This design was run with a modified .lib file in place of the original IHP SG13G2 PDK's. Gate delays, capacitances and power were changed (see the excerpt below), so these are not the results of the original IHP SG13G2. The PDK's .lef, .gds and wire RC files are unchanged.

## src/rtl/mem_wb_stage.sv

```systemverilog
// MEM->WB stage register with valid/ready handshake, flush, bubble gating and stall counter.
// Define MEM_WB_SKID_EN to add a one-entry skid buffer and a registered ready_o.
module mem_wb_stage #(
  parameter int PC_W   = 32,
  parameter int DATA_W = 32,
  parameter int RA_W   = 5,
  parameter int CTRL_W = 2
) (
  input  logic              clk,
  input  logic              rst,
  input  logic              valid_i,
  output logic              ready_o,
  input  logic [PC_W-1:0]   pc_i,
  input  logic [CTRL_W-1:0] ctrl_i,
  input  logic [DATA_W-1:0] alu_i,
  input  logic [DATA_W-1:0] rd_data_i,
  input  logic [RA_W-1:0]   rd_i,
  input  logic              flush_i,
  output logic              valid_o,
  input  logic              ready_i,
  output logic [PC_W-1:0]   pc_o,
  output logic [CTRL_W-1:0] ctrl_o,
  output logic [DATA_W-1:0] alu_o,
  output logic [DATA_W-1:0] rd_data_o,
  output logic [RA_W-1:0]   rd_o,
  output logic [15:0]       stall_cnt_o
);

  function automatic logic [15:0] satInc(input logic [15:0] v);
    return (v == 16'hFFFF) ? v : v + 16'd1;
  endfunction

  logic              vld_p1;
  logic [PC_W-1:0]   pc_p1;
  logic [CTRL_W-1:0] ctrl_p1;
  logic [DATA_W-1:0] alu_p1;
  logic [DATA_W-1:0] rdData_p1;
  logic [RA_W-1:0]   rd_p1;
  logic [15:0]       stallCnt;
  logic              outFree;

  assign outFree = ~vld_p1 | ready_i;

`ifdef MEM_WB_SKID_EN
  logic              skVld;
  logic [PC_W-1:0]   skPc;
  logic [CTRL_W-1:0] skCtrl;
  logic [DATA_W-1:0] skAlu;
  logic [DATA_W-1:0] skRdData;
  logic [RA_W-1:0]   skRd;
  logic              inXfer;

  // skVld is a flop, so ready_o carries no combinational path from ready_i
  assign ready_o = ~skVld;
  assign inXfer  = valid_i & ~skVld;

  // ---- stage p1: OUT register and skid occupancy ----
  always_ff @(posedge clk or negedge rst) begin
    if (!rst) begin
      vld_p1    <= 1'b0;
      ctrl_p1   <= '0;
      pc_p1     <= '0;
      alu_p1    <= '0;
      rdData_p1 <= '0;
      rd_p1     <= '0;
      skVld     <= 1'b0;
    end else if (flush_i) begin
      vld_p1  <= 1'b0;
      ctrl_p1 <= '0;
      skVld   <= 1'b0;
    end else if (outFree) begin
      if (skVld) begin
        vld_p1    <= 1'b1;
        pc_p1     <= skPc;
        ctrl_p1   <= skCtrl;
        alu_p1    <= skAlu;
        rdData_p1 <= skRdData;
        rd_p1     <= skRd;
        skVld     <= 1'b0;
      end else if (inXfer) begin
        vld_p1    <= 1'b1;
        pc_p1     <= pc_i;
        ctrl_p1   <= ctrl_i;
        alu_p1    <= alu_i;
        rdData_p1 <= rd_data_i;
        rd_p1     <= rd_i;
      end else begin
        vld_p1  <= 1'b0;
        ctrl_p1 <= '0;
      end
    end else if (inXfer) begin
      skVld <= 1'b1;
    end
  end

  // Skid payload is only meaningful while skVld is set.
  always_ff @(posedge clk) begin
    if (!outFree && inXfer) begin
      skPc     <= pc_i;
      skCtrl   <= ctrl_i;
      skAlu    <= alu_i;
      skRdData <= rd_data_i;
      skRd     <= rd_i;
    end
  end
`else
  assign ready_o = outFree;

  // ---- stage p1: OUT register ----
  always_ff @(posedge clk or negedge rst) begin
    if (!rst) begin
      vld_p1    <= 1'b0;
      ctrl_p1   <= '0;
      pc_p1     <= '0;
      alu_p1    <= '0;
      rdData_p1 <= '0;
      rd_p1     <= '0;
    end else if (flush_i) begin
      vld_p1  <= 1'b0;
      ctrl_p1 <= '0;
    end else if (outFree) begin
      if (valid_i) begin
        vld_p1    <= 1'b1;
        pc_p1     <= pc_i;
        ctrl_p1   <= ctrl_i;
        alu_p1    <= alu_i;
        rdData_p1 <= rd_data_i;
        rd_p1     <= rd_i;
      end else begin
        vld_p1  <= 1'b0;
        ctrl_p1 <= '0;
      end
    end
  end
`endif

  // Stall count survives flush; only reset clears it.
  always_ff @(posedge clk or negedge rst) begin
    if (!rst) begin
      stallCnt <= '0;
    end else if (vld_p1 && !ready_i) begin
      stallCnt <= satInc(stallCnt);
    end
  end

  assign valid_o     = vld_p1;
  assign pc_o        = pc_p1;
  assign ctrl_o      = ctrl_p1;
  assign alu_o       = alu_p1;
  assign rd_data_o   = rdData_p1;
  assign rd_o        = rd_p1;
  assign stall_cnt_o = stallCnt;

endmodule

```

## config.mk

```make
export PLATFORM = ihp-sg13g2
export DESIGN_NAME = mem_wb_stage
export DESIGN_NICKNAME = d
export VERILOG_FILES = /design/src/rtl/mem_wb_stage.sv
export SDC_FILE = /design/constraint.sdc
export NUM_CORES = 1
export LEC_CHECK = 0
export ABC_AREA = 1
export ABC_CLOCK_PERIOD_IN_PS = 1670
export BUFFER_PORTS_ARGS = -buffer_cell sg13g2_buf_2
export CORE_MARGIN = 25
export CORE_UTILIZATION = 35
export CTS_CLUSTER_DIAMETER = 40
export DETAILED_ROUTE_END_ITERATION = 8
export GPL_TIMING_DRIVEN = 0
export LIB_FILES = /design/modified/sg13g2_stdcell_typ_1p20V_25C.lib
export PLACE_DENSITY_LB_ADDON = 0.1
export RECOVER_POWER = 50
export SKIP_LAST_GASP = 1
export SLEW_MARGIN = 25
export SYNTH_ARGS = -nofsm -noshare
export SYNTH_HDL_FRONTEND = slang
export SYNTH_SLANG_ARGS = --single-unit
```

## constraint.sdc

```tcl
create_clock -name clk -period 1.67 [get_ports clk]
set_clock_uncertainty 0.1 [all_clocks]
set_input_delay 0.501 -clock clk [delete_from_list [all_inputs] [get_ports clk]]
set_output_delay 0.501 -clock clk [all_outputs]
set_load 0.05 [all_outputs]
```

## ihp-sg13g2_excerpts/config.mk

```make
# Some lines of ihp-sg13g2/config.mk
# A value set with ?= is a default, which the design's own settings replace.
export DONT_USE_CELLS += \
sg13g2_lgcp_1 \
sg13g2_sighold \
sg13g2_slgcp_1 \
sg13g2_dfrbp_2
export IO_PLACER_V ?= Metal2
export IO_PLACER_H ?= Metal3
export MIN_ROUTING_LAYER    ?= Metal2
export MAX_ROUTING_LAYER    ?= Metal5
```

## ihp-sg13g2_excerpts/tech.lef

```lef
# Some lines of ihp-sg13g2/lef/sg13g2_tech.lef
LAYER Metal1
  TYPE ROUTING ;
  DIRECTION HORIZONTAL ;
  PITCH 0.42 ;
  WIDTH 0.16 ;
END Metal1
LAYER Metal2
  TYPE ROUTING ;
  DIRECTION VERTICAL ;
  PITCH 0.48 ;
  WIDTH 0.20 ;
END Metal2
LAYER Metal3
  TYPE ROUTING ;
  DIRECTION HORIZONTAL ;
  PITCH 0.42 ;
  WIDTH 0.20 ;
END Metal3
LAYER Metal4
  TYPE ROUTING ;
  DIRECTION VERTICAL ;
  PITCH 0.48 ;
  WIDTH 0.20 ;
END Metal4
LAYER Metal5
  TYPE ROUTING ;
  DIRECTION HORIZONTAL ;
  PITCH 0.42 ;
  WIDTH 0.20 ;
END Metal5
# Some lines of ihp-sg13g2/lef/sg13g2_stdcell.lef
SITE CoreSite
  CLASS CORE ;
  SIZE 0.48 BY 3.78 ;
END CoreSite
```

## ihp-sg13g2_excerpts/setRC.tcl

```tcl
# Some lines of ihp-sg13g2/setRC.tcl
# kohm/um and pF/um, for estimates until the routed wires are extracted.
set_layer_rc -layer Metal2 -resistance 2.53519E-03 -capacitance 1.69121E-04
set_layer_rc -layer Metal3 -resistance 1.54329E-03 -capacitance 1.82832E-04
set_layer_rc -layer Metal4 -resistance 6.31424E-04 -capacitance 1.66454E-04
set_layer_rc -layer Metal5 -resistance 6.84051E-04 -capacitance 8.57431E-05
set_wire_rc -signal -resistance 2.07259E-03 -capacitance 1.73072E-04
set_wire_rc -clock -resistance 2.48603E-03 -capacitance 1.44812E-04
```

## ihp-sg13g2_excerpts/modified/cells.lib

```liberty
/* Modified .lib (not the original IHP SG13G2 values) */
/* An excerpt, not the whole library; the values are the modified ones that the flow read. Cells:
   for some kinds of gate, the type with the most total area after synthesis. Some cells of the
   worst setup path after layout are included. Some of that path's arcs have their delay table, with
   only the index points near the path's slews and loads. Where several tables fit an arc's edges,
   the slowest sets its delay; tables that set no delay on this path are left out. Further tables
   are examples, with their first few index points only. Everything else is left out. */
/* /design/modified/sg13g2_stdcell_typ_1p20V_25C.lib (modified) */
library (sg13g2_stdcell_typ_1p20V_25C) {
  delay_model : table_lookup;
  capacitive_load_unit (1,pf);
  leakage_power_unit : "1pW";
  time_unit : "1ns";
  voltage_unit : "1V";
  input_threshold_pct_fall : 50;
  input_threshold_pct_rise : 50;
  nom_voltage : 1.2;
  output_threshold_pct_fall : 50;
  output_threshold_pct_rise : 50;
  slew_lower_threshold_pct_fall : 20;
  slew_lower_threshold_pct_rise : 20;
  slew_upper_threshold_pct_fall : 80;
  slew_upper_threshold_pct_rise : 80;
  power_lut_template (POWER_7x7ds1) {
    variable_1 : input_transition_time;
    variable_2 : total_output_net_capacitance;
  }
  lu_table_template (TIMING_DELAY_7x7ds1) {
    variable_1 : input_net_transition;
    variable_2 : total_output_net_capacitance;
  }
  power_lut_template (passive_POWER_7x1ds1) {
    variable_1 : input_transition_time;
  }
  cell (sg13g2_a21oi_1) {
    area : 9.072;
    cell_leakage_power : 154.544;
    pin (Y) {
      direction : "output";
      function : "!((A1*A2)+B1)";
      timing () {
        related_pin : "A1";
        timing_sense : negative_unate;
        timing_type : combinational;
        cell_rise (TIMING_DELAY_7x7ds1) {
          index_1 ("0.0186, 0.0966");
          index_2 ("0.001, 0.0234");
          values ( \
            "0.0544158, 0.207295", \
            "0.0842714, 0.244948" \
          );
        }
      }
    }
    pin (A1) {
      direction : "input";
      capacitance : 0.00256183;
    }
    pin (A2) {
      direction : "input";
      capacitance : 0.00259207;
    }
    pin (B1) {
      direction : "input";
      capacitance : 0.00244655;
    }
  }
  cell (sg13g2_buf_1) {
    area : 7.2576;
    cell_leakage_power : 113.627;
    pin (X) {
      direction : "output";
      function : "A";
    }
    pin (A) {
      direction : "input";
      capacitance : 0.00208232;
    }
  }
  cell (sg13g2_buf_8) {
    area : 23.5872;
    pin (X) {
      direction : "output";
      function : "A";
      timing () {
        related_pin : "A";
        timing_sense : positive_unate;
        timing_type : combinational;
        cell_rise (TIMING_DELAY_7x7ds1) {
          index_1 ("0.0186, 0.0966");
          index_2 ("0.001, 0.1872, 0.312");
          values ( \
            "0.0424615, 0.0978204, 0.131159", \
            "0.0711957, 0.127448, 0.160674" \
          );
        }
      }
    }
    pin (A) {
      direction : "input";
      capacitance : 0.00788052;
    }
  }
  cell (sg13g2_dfrbpq_1) {
    area : 48.9888;
    cell_leakage_power : 801.51;
    pin (Q) {
      direction : "output";
      function : "IQ";
    }
    pin (CLK) {
      direction : "input";
      capacitance : 0.00271429;
      internal_power () {
        rise_power (passive_POWER_7x1ds1) {
          index_1 ("0.0186, 0.0966, 0.174");
          values ( \
            "0.00607574, 0.00586328, 0.00587779" \
          );
        }
      }
    }
    pin (D) {
      direction : "input";
      capacitance : 0.00139123;
    }
    pin (RESET_B) {
      direction : "input";
      capacitance : 0.00498493;
    }
    ff (IQ,IQN) {
      clear : "RESET_B'";
      clocked_on : "CLK";
      next_state : "D";
    }
  }
  cell (sg13g2_dfrbpq_2) {
    area : 50.8032;
    pin (Q) {
      direction : "output";
      function : "IQ";
      timing () {
        related_pin : "CLK";
        timing_sense : non_unate;
        timing_type : rising_edge;
        cell_rise (TIMING_DELAY_7x7ds1) {
          index_1 ("0.0186, 0.0966, 0.174");
          index_2 ("0.001, 0.0468, 0.078");
          values ( \
            "0.154081, 0.220105, 0.26018", \
            "0.188626, 0.254642, 0.294686", \
            "0.212258, 0.27826, 0.318266" \
          );
        }
      }
    }
    pin (CLK) {
      direction : "input";
      capacitance : 0.00272348;
    }
    pin (D) {
      direction : "input";
      capacitance : 0.00139481;
    }
    pin (RESET_B) {
      direction : "input";
      capacitance : 0.00502811;
    }
    ff (IQ,IQN) {
      clear : "RESET_B'";
      clocked_on : "CLK";
      next_state : "D";
    }
  }
  cell (sg13g2_inv_1) {
    area : 5.4432;
    cell_leakage_power : 84.4243;
    pin (Y) {
      direction : "output";
      function : "!(A)";
      timing () {
        related_pin : "A";
        timing_sense : negative_unate;
        timing_type : combinational;
        cell_rise (TIMING_DELAY_7x7ds1) {
          index_1 ("0.0186, 0.0966, 0.174");
          index_2 ("0.001, 0.0234");
          values ( \
            "0.0146009, 0.0602768", \
            "0.0282817, 0.0904391", \
            "0.0351161, 0.114331" \
          );
        }
      }
    }
    pin (A) {
      direction : "input";
      capacitance : 0.00192119;
    }
  }
  cell (sg13g2_mux2_1) {
    area : 18.144;
    cell_leakage_power : 288.217;
    pin (X) {
      direction : "output";
      function : "(!S*A0)+(S*A1)";
      timing () {
        related_pin : "A0";
        timing_sense : positive_unate;
        timing_type : combinational;
        cell_rise (TIMING_DELAY_7x7ds1) {
          index_1 ("0.0186, 0.0966");
          index_2 ("0.001, 0.0234, 0.039");
          values ( \
            "0.0575442, 0.108982, 0.141314", \
            "0.0834113, 0.135091, 0.167494" \
          );
        }
      }
      internal_power () {
        related_pin : "S";
        rise_power (POWER_7x7ds1) {
          index_1 ("0.0186, 0.0966");
          index_2 ("0.001, 0.0234, 0.039");
          values ( \
            "0.00481069, 0.00501241, 0.00502698", \
            "0.00476228, 0.00495377, 0.00498472" \
          );
        }
      }
    }
    pin (A0) {
      direction : "input";
      capacitance : 0.00233566;
    }
    pin (A1) {
      direction : "input";
      capacitance : 0.00242307;
    }
    pin (S) {
      direction : "input";
      capacitance : 0.00424226;
    }
  }
  cell (sg13g2_nand2_1) {
    area : 7.2576;
    cell_leakage_power : 110.494;
    pin (Y) {
      direction : "output";
      function : "!(A*B)";
    }
    pin (A) {
      direction : "input";
      capacitance : 0.00210673;
    }
    pin (B) {
      direction : "input";
      capacitance : 0.00217403;
    }
  }
  cell (sg13g2_nand2_2) {
    area : 10.8864;
    pin (Y) {
      direction : "output";
      function : "!(A*B)";
      timing () {
        related_pin : "B";
        timing_sense : negative_unate;
        timing_type : combinational;
        cell_fall (TIMING_DELAY_7x7ds1) {
          index_1 ("0.0186, 0.0966, 0.174");
          index_2 ("0.001, 0.0468");
          values ( \
            "0.0392416, 0.155826", \
            "0.0671059, 0.199079", \
            "0.0827498, 0.235993" \
          );
        }
      }
    }
    pin (A) {
      direction : "input";
      capacitance : 0.00408188;
    }
    pin (B) {
      direction : "input";
      capacitance : 0.00417058;
    }
  }
  cell (sg13g2_nor2_1) {
    area : 7.2576;
    cell_leakage_power : 67.9973;
    pin (Y) {
      direction : "output";
      function : "!(A+B)";
      internal_power () {
        related_pin : "B";
        rise_power (POWER_7x7ds1) {
          index_1 ("0.0186, 0.0966");
          index_2 ("0.001, 0.0234");
          values ( \
            "0.00124528, 0.00147819", \
            "0.00119877, 0.00133699" \
          );
        }
      }
    }
    pin (A) {
      direction : "input";
      capacitance : 0.00206766;
    }
    pin (B) {
      direction : "input";
      capacitance : 0.00198496;
    }
  }
  cell (sg13g2_nor3_2) {
    area : 16.3296;
    pin (Y) {
      direction : "output";
      function : "!(A+B+C)";
      timing () {
        related_pin : "A";
        timing_sense : negative_unate;
        timing_type : combinational;
        cell_rise (TIMING_DELAY_7x7ds1) {
          index_1 ("0.0186, 0.0966, 0.174");
          index_2 ("0.001, 0.0468");
          values ( \
            "0.0733114, 0.288239", \
            "0.0996349, 0.316965", \
            "0.115264, 0.339788" \
          );
        }
      }
    }
    pin (A) {
      direction : "input";
      capacitance : 0.00391659;
    }
    pin (B) {
      direction : "input";
      capacitance : 0.00391122;
    }
    pin (C) {
      direction : "input";
      capacitance : 0.00378886;
    }
  }
  cell (sg13g2_o21ai_1) {
    area : 9.072;
    cell_leakage_power : 107.644;
    pin (Y) {
      direction : "output";
      function : "!((A1+A2)*B1)";
      timing () {
        related_pin : "A1";
        timing_sense : negative_unate;
        timing_type : combinational;
        cell_rise (TIMING_DELAY_7x7ds1) {
          index_1 ("0.0186, 0.0966");
          index_2 ("0.001, 0.0234");
          values ( \
            "0.0594889, 0.199028", \
            "0.08486, 0.227868" \
          );
        }
      }
    }
    pin (A1) {
      direction : "input";
      capacitance : 0.00289953;
    }
    pin (A2) {
      direction : "input";
      capacitance : 0.00287292;
    }
    pin (B1) {
      direction : "input";
      capacitance : 0.00276028;
    }
  }
  cell (sg13g2_xnor2_1) {
    area : 14.5152;
    cell_leakage_power : 175.29;
    pin (Y) {
      direction : "output";
      function : "!(A^B)";
      timing () {
        related_pin : "B";
        timing_sense : positive_unate;
        timing_type : combinational;
        when : "A";
        cell_fall (TIMING_DELAY_7x7ds1) {
          index_1 ("0.0186, 0.0966");
          index_2 ("0.001, 0.0234, 0.039");
          values ( \
            "0.0683429, 0.15503, 0.215471", \
            "0.0987601, 0.18774, 0.24839" \
          );
        }
      }
    }
    pin (A) {
      direction : "input";
      capacitance : 0.00432878;
    }
    pin (B) {
      direction : "input";
      capacitance : 0.003918;
    }
  }
}
```

The following results are with the modified .lib, not the original.
# After elaboration in Yosys (flattened, before gate mapping)

Cells that the tools add are included.

Equal/unequal tests: 1
Bitwise operators: 4
Multiplexer cells: 6
Reduce and logical (&&, ||, !) cells: 5
Add/subtract/negate cells: 1

Operators by type and width:

| cell                                          | number |
|---|---|
| adder 16 x 1 -> 16 bit, second input constant | 1 |
| equality test 16 bit, second input constant   | 1 |
| 2-to-1 mux 2 bit                              | 3 |
| 2-to-1 mux 1 bit                              | 3 |
| inverter 1 bit                                | 3 |
| AND reduction 3 bit                           | 1 |
| AND reduction 2 bit                           | 1 |
| nonzero test 2 bit                            | 1 |
| logical AND 1 bit                             | 1 |
| zero test 1 bit                               | 1 |
| bitwise OR 1 bit                              | 1 |

Output and inout bits: 121
Word-level logic and storage cells: 24
Register bits after elaboration: 120
Input bits: 108

# Logic depth before layout (Yosys ltp)

Depth in word-level cells: 4
Gate-level depth with buffers: 12

# Least setup slack after synthesis

OpenSTA, ideal clock, no wires.

Path kind: register to register
Start: register stallCnt[1], in the netlist stall_cnt_o[1]
End: register stallCnt[7], in the netlist stall_cnt_o[7]
Stages on the path, launching flop included: 12
Setup slack: 0.072 ns
Data arrival time: 1.386 ns
Period minus slack after synthesis: 1.598 ns
Cell sequence: dfrbpq_1 -> nand2_2 -> nor3_2 -> nand3_1 -> nor3_2 -> nand3_1 -> nor3_2 -> nand2_2 -> nor3_2 -> buf_2 -> nor2b_1 -> xnor2_1

Longest elaborated chain between the ends: 3
Elaborated cells between the ends (all ways): 4

Ends and longest elaborated chain:

| item                                                           | RTL line | text |
|---|---|---|
| from (decl)                                                    | 39       | `logic [15:0] stallCnt;` |
| from (signal assigned)                                         | 142      | `stallCnt <= satInc(stallCnt);` |
| branches (longest 3 deep; another with adder 16 x 1 -> 16 bit) | n/a      |  |

Parallel ways; which one is timed is not known.
A chain may end at the register's enable or synchronous reset.

# Final worst setup path

Start: register stallCnt[1], in the netlist stall_cnt_o[1]
End: register stallCnt[11], in the netlist stall_cnt_o[11]

Same word-level chain as after synthesis.

# Use of the excerpt's cells after synthesis

Cells by type:

| cell type       | number | area of all instances (sq um) |
|---|---|---|
| dfrbpq_1        | 120    | 5878.7 |
| mux2_1          | 101    | 1832.5 |
| nor2_1          | 22     | 159.7 |
| xnor2_1         | 9      | 130.6 |
| buf_1           | 13     | 94.3 |
| inv_1           | 16     | 87.1 |
| nand2_1         | 11     | 79.8 |
| nor3_2          | 4      | 65.3 |
| o21ai_1         | 5      | 45.4 |
| nand2_2         | 2      | 21.8 |
| a21oi_1         | 1      | 9.1 |
| other types (6) | 26     | 248.6 |
| all cells       | 330    | 8652.9 |

# Cell delays on the worst setup path of the routed design

With extracted wires. A load is pins plus wire; the timer also models wire resistance, so a delay can differ from the table's value at that load.

Path kind: register to register
Clock arrival at the launching flip-flop: 0.2534 ns

Arc by arc:

| cell type | pins     | edges        | input wire delay (ns) | input slew (ns) | fanout | output load (pF) | cell delay (ns) |
|---|---|---|---|---|---|---|---|
| dfrbpq_2  | CLK -> Q | rise -> rise | 0.0000                | 0.0165          | 4      | 0.0168           | 0.1759 |
| nand2_2   | A -> Y   | rise -> fall | 0.0002                | 0.0432          | 3      | 0.0110           | 0.0675 |
| nor3_2    | C -> Y   | fall -> rise | 0.0001                | 0.0550          | 2      | 0.0068           | 0.0880 |
| nand3_1   | A -> Y   | rise -> fall | 0.0001                | 0.0862          | 2      | 0.0094           | 0.1414 |
| nor3_2    | A -> Y   | fall -> rise | 0.0001                | 0.1235          | 2      | 0.0072           | 0.1346 |
| nand3_1   | A -> Y   | rise -> fall | 0.0001                | 0.0891          | 2      | 0.0085           | 0.1354 |
| nor3_2    | A -> Y   | fall -> rise | 0.0001                | 0.1157          | 2      | 0.0087           | 0.1404 |
| nand2_2   | B -> Y   | rise -> fall | 0.0001                | 0.0975          | 2      | 0.0080           | 0.0876 |
| nor3_2    | A -> Y   | fall -> rise | 0.0001                | 0.0499          | 3      | 0.0118           | 0.1348 |
| buf_2     | A -> X   | rise -> rise | 0.0001                | 0.1136          | 3      | 0.0142           | 0.0908 |
| buf_8     | A -> X   | rise -> rise | 0.0001                | 0.0324          | 8      | 0.0337           | 0.0571 |
| nor2b_1   | A -> Y   | rise -> fall | 0.0002                | 0.0226          | 1      | 0.0050           | 0.0339 |
| xnor2_1   | B -> Y   | fall -> fall | 0.0000                | 0.0304          | 1      | 0.0028           | 0.0800 |

Data arrival time: 1.6221 ns
Data required time: 1.7150 ns
Setup slack: 0.0929 ns

The following results are with the modified .lib, not the original.
==> reports/metrics.yaml <==
outcome: "finished with violations"
failed_checks: "max-fanout violations"
critPathMaxFanout: 8
worstMarginPinSlew_ps: 191
grt_pass1_wl_um: 31600
clk_latency_ps: 260
crit_slowest_cell: "dfrbpq_2"
power_frac_seq: 0.355
crit_buf_inv: 2
maxSlewViolCount: 0
netlist_area_sq_mm: 0.00865
gp_congestion: 0.607
cts_max_level: 5
die_h_um: 207
min_period_ps: 1580
p_switching_mw: 2.67
cp.arrival_ps: 1620
grt_max_degree: 17
rsz0062_at_grt: "true"
path_depth: 12
rr_worst_depth: 12
endpoint_kind: "flip-flop"
postPlaceCellArea_sq_mm: 0.0110
synth_warnings: 1
combPwrFrac: 0.248
well_tap_count: 0
hold_class: "reg2reg"
final_layout_size_suffix_gt1_frac: 0.454
tritoncts: "built"
floorplan.rows: 41
fp.dieArea_sq_mm: 0.0429
crit_path_max_incr_delay_ps: 180
hpwl_um: 18000
synth.avg_cell_area_sq_um: 26.2
timing.setup.critical_path_class: "reg2reg"
fin_util: 0.523
postRouteAntennaNets: 0
final_nets: 763
synth_seq_area_share: 0.679
netSwitchingFraction: 0.349
root_buffer: "buf_8"
min_path_cells: 1
fmax_ghz: 0.634
core_sq_mm: 0.0243
num_io_pins: 229
fp.dieW_um: 207
p_int_mw: 4.97
p_per_area_mw_per_mm2: 603
wirelength_um: 22500
drv_fanout: 1
final_cell_area_sq_mm: 0.0127
crit_family: "simple AND/OR/NAND/NOR gates"
clkSinkCount: 120
area_delta_synth_final_pct: 46.5
clk_pin_slew_ps: 20
syn-num-nets: 438
ctsHoldBuffers: 0
portBuffers: 228
vias_per_cell: 5.29
cts_made_buffers: 49
power.total_mw: 7.64
yosysUniqueCellTypes: 17
slew-limit-headroom: 0.924
setup_viol: 0
crit_top_cell: "nor3_2"
vias: 3497
worstSetupStartpointType: "flip-flop"
antenna_found_initial: 0
clk_path_buf_depth: 3
dr.pass1.iters: 4
routedWlPerCell_um: 34.0
p_leak_nw: 724
p_clk_frac: 0.398
final.period_utilization: 0.944
first_global_vias: 3954
initialDrtViolationCount: 122
overflow: 0
ir_drop_v: 0.00629
required_ps: 1710
cp_cell_sequence: "nand2_2 -> nor3_2 -> nand3_1 -> nor3_2 -> nand3_1 -> nor3_2 -> nand2_2 -> nor3_2 -> buf_2 -> buf_8 -> nor2b_1 -> xnor2_1"
initial_core_util: 0.357
syn_inst: 330
num_antenna_cells: 0
maxCapViolations: 0
drcViolationCount: 0
ys_seq_elements: 120
gr-usage-all-layers: 0.0695
finalHoldViolCount: 0
-- layout make-up --
class / instances / area (sq um)
Fill cell: 1333 / 11600
Sequential cell: 120 / 5880
Multi-Input combinational cell: 179 / 2590
Timing Repair Buffer: 274 / 2420
Clock buffer: 57 / 1580
Buffer: 15 / 118
Inverter: 16 / 87.1
-- path summary, 6_finish.rpt --
check,start,to,slack (ps)
worst min register to register,rd_data_o[0],rd_data_o[0],160
worst max-delay path,stall_cnt_o[1],stall_cnt_o[11],90
min in group asynchronous,rst,rd_data_o[17],550
worst min-delay path,rd_data_o[0],rd_data_o[0],160
worst max register to register,stall_cnt_o[1],stall_cnt_o[11],90
max in group asynchronous,rst,rd_data_o[11],450
-- power by group through the flow --
stage | clock [mW] | sequential [mW] | combinational, mW
2_1_floorplan | 0 | 3.63 | 0.325
3_3_place_gp | 0 | 2.71 | 1.87
3_5_place_dp | 0 | 2.72 | 1.89
4_1_cts | 3.08 | 2.72 | 1.90
5_1_grt | 3.24 | 2.76 | 2.02
6_report | 3.04 | 2.71 | 1.89
-- sequential cells by signal (all words and copies together) (netlist names) --
register and cells:
ctrl_o 2, stall_cnt_o 16, alu_o 32, rd_data_o 32, rd_o 5, pc_o 32, valid_o 1
-- kinds of logic after synthesis --
logic type             synth area share
flip-flops                        0.679
XOR/XNOR                         0.0185
AND/OR/NAND/NOR                  0.0610
AO/OA/AOI/OAI                   0.00629
multiplexers                      0.212
buffers and inverters            0.0231
-- layer usage --
layer	track usage	vias up	wire length [um]
Metal1	-	1887	-
Metal2	0.162	1597	11600
Metal3	0.120	13	10800
Metal4	0.000726	0	133
Metal5	0	-	0
-- timing repair --
action / in CTS / in global routing
endpoints found under the setup margin: 10 / 15
setup buffers: 3 / 9
cloned: 0 / 0
pin swaps: 3 / 13
gates resized for setup: 1 / 9
-- stage by stage --
step                      hold WS [ps]  setup WS [ps]  instances  TNS [ps]
after floorplan                    259           71.6        330         0
after global placement             150           -271        558    -28470
after detailed placement           160           -118        592     -5020
after CTS                          166           13.4        652         0
after global routing               171          -39.7        661      -209
final                              162           92.9        661         0
-- cell usage after synthesis (all sizes together) --
cell type,count,share of area
nand2,13,0.012
xnor2,9,0.015
xor2,2,0.0034
dfrbpq,120,0.68
buf,15,0.013
nand4,1,0.0013
nor3,13,0.017
inv,16,0.010
nand3,5,0.0052
o21ai,5,0.0052
nor2b,7,0.0073
nor2,22,0.018
mux2,101,0.21
a21oi,1,0.0010
-- cell usage in the layout, fill, tap and decap left out, drive strengths merged --
cell,synthesis,routed
nand2,13,13
inv,16,16
nor3,13,13
nor2b,7,7
xor2,2,2
nand3,5,5
buf,15,346
a21oi,1,1
nor2,22,22
mux2,101,101
xnor2,9,9
nand4,1,1
dfrbpq,120,120
o21ai,5,5
Power figures use the tool's default switching activity.
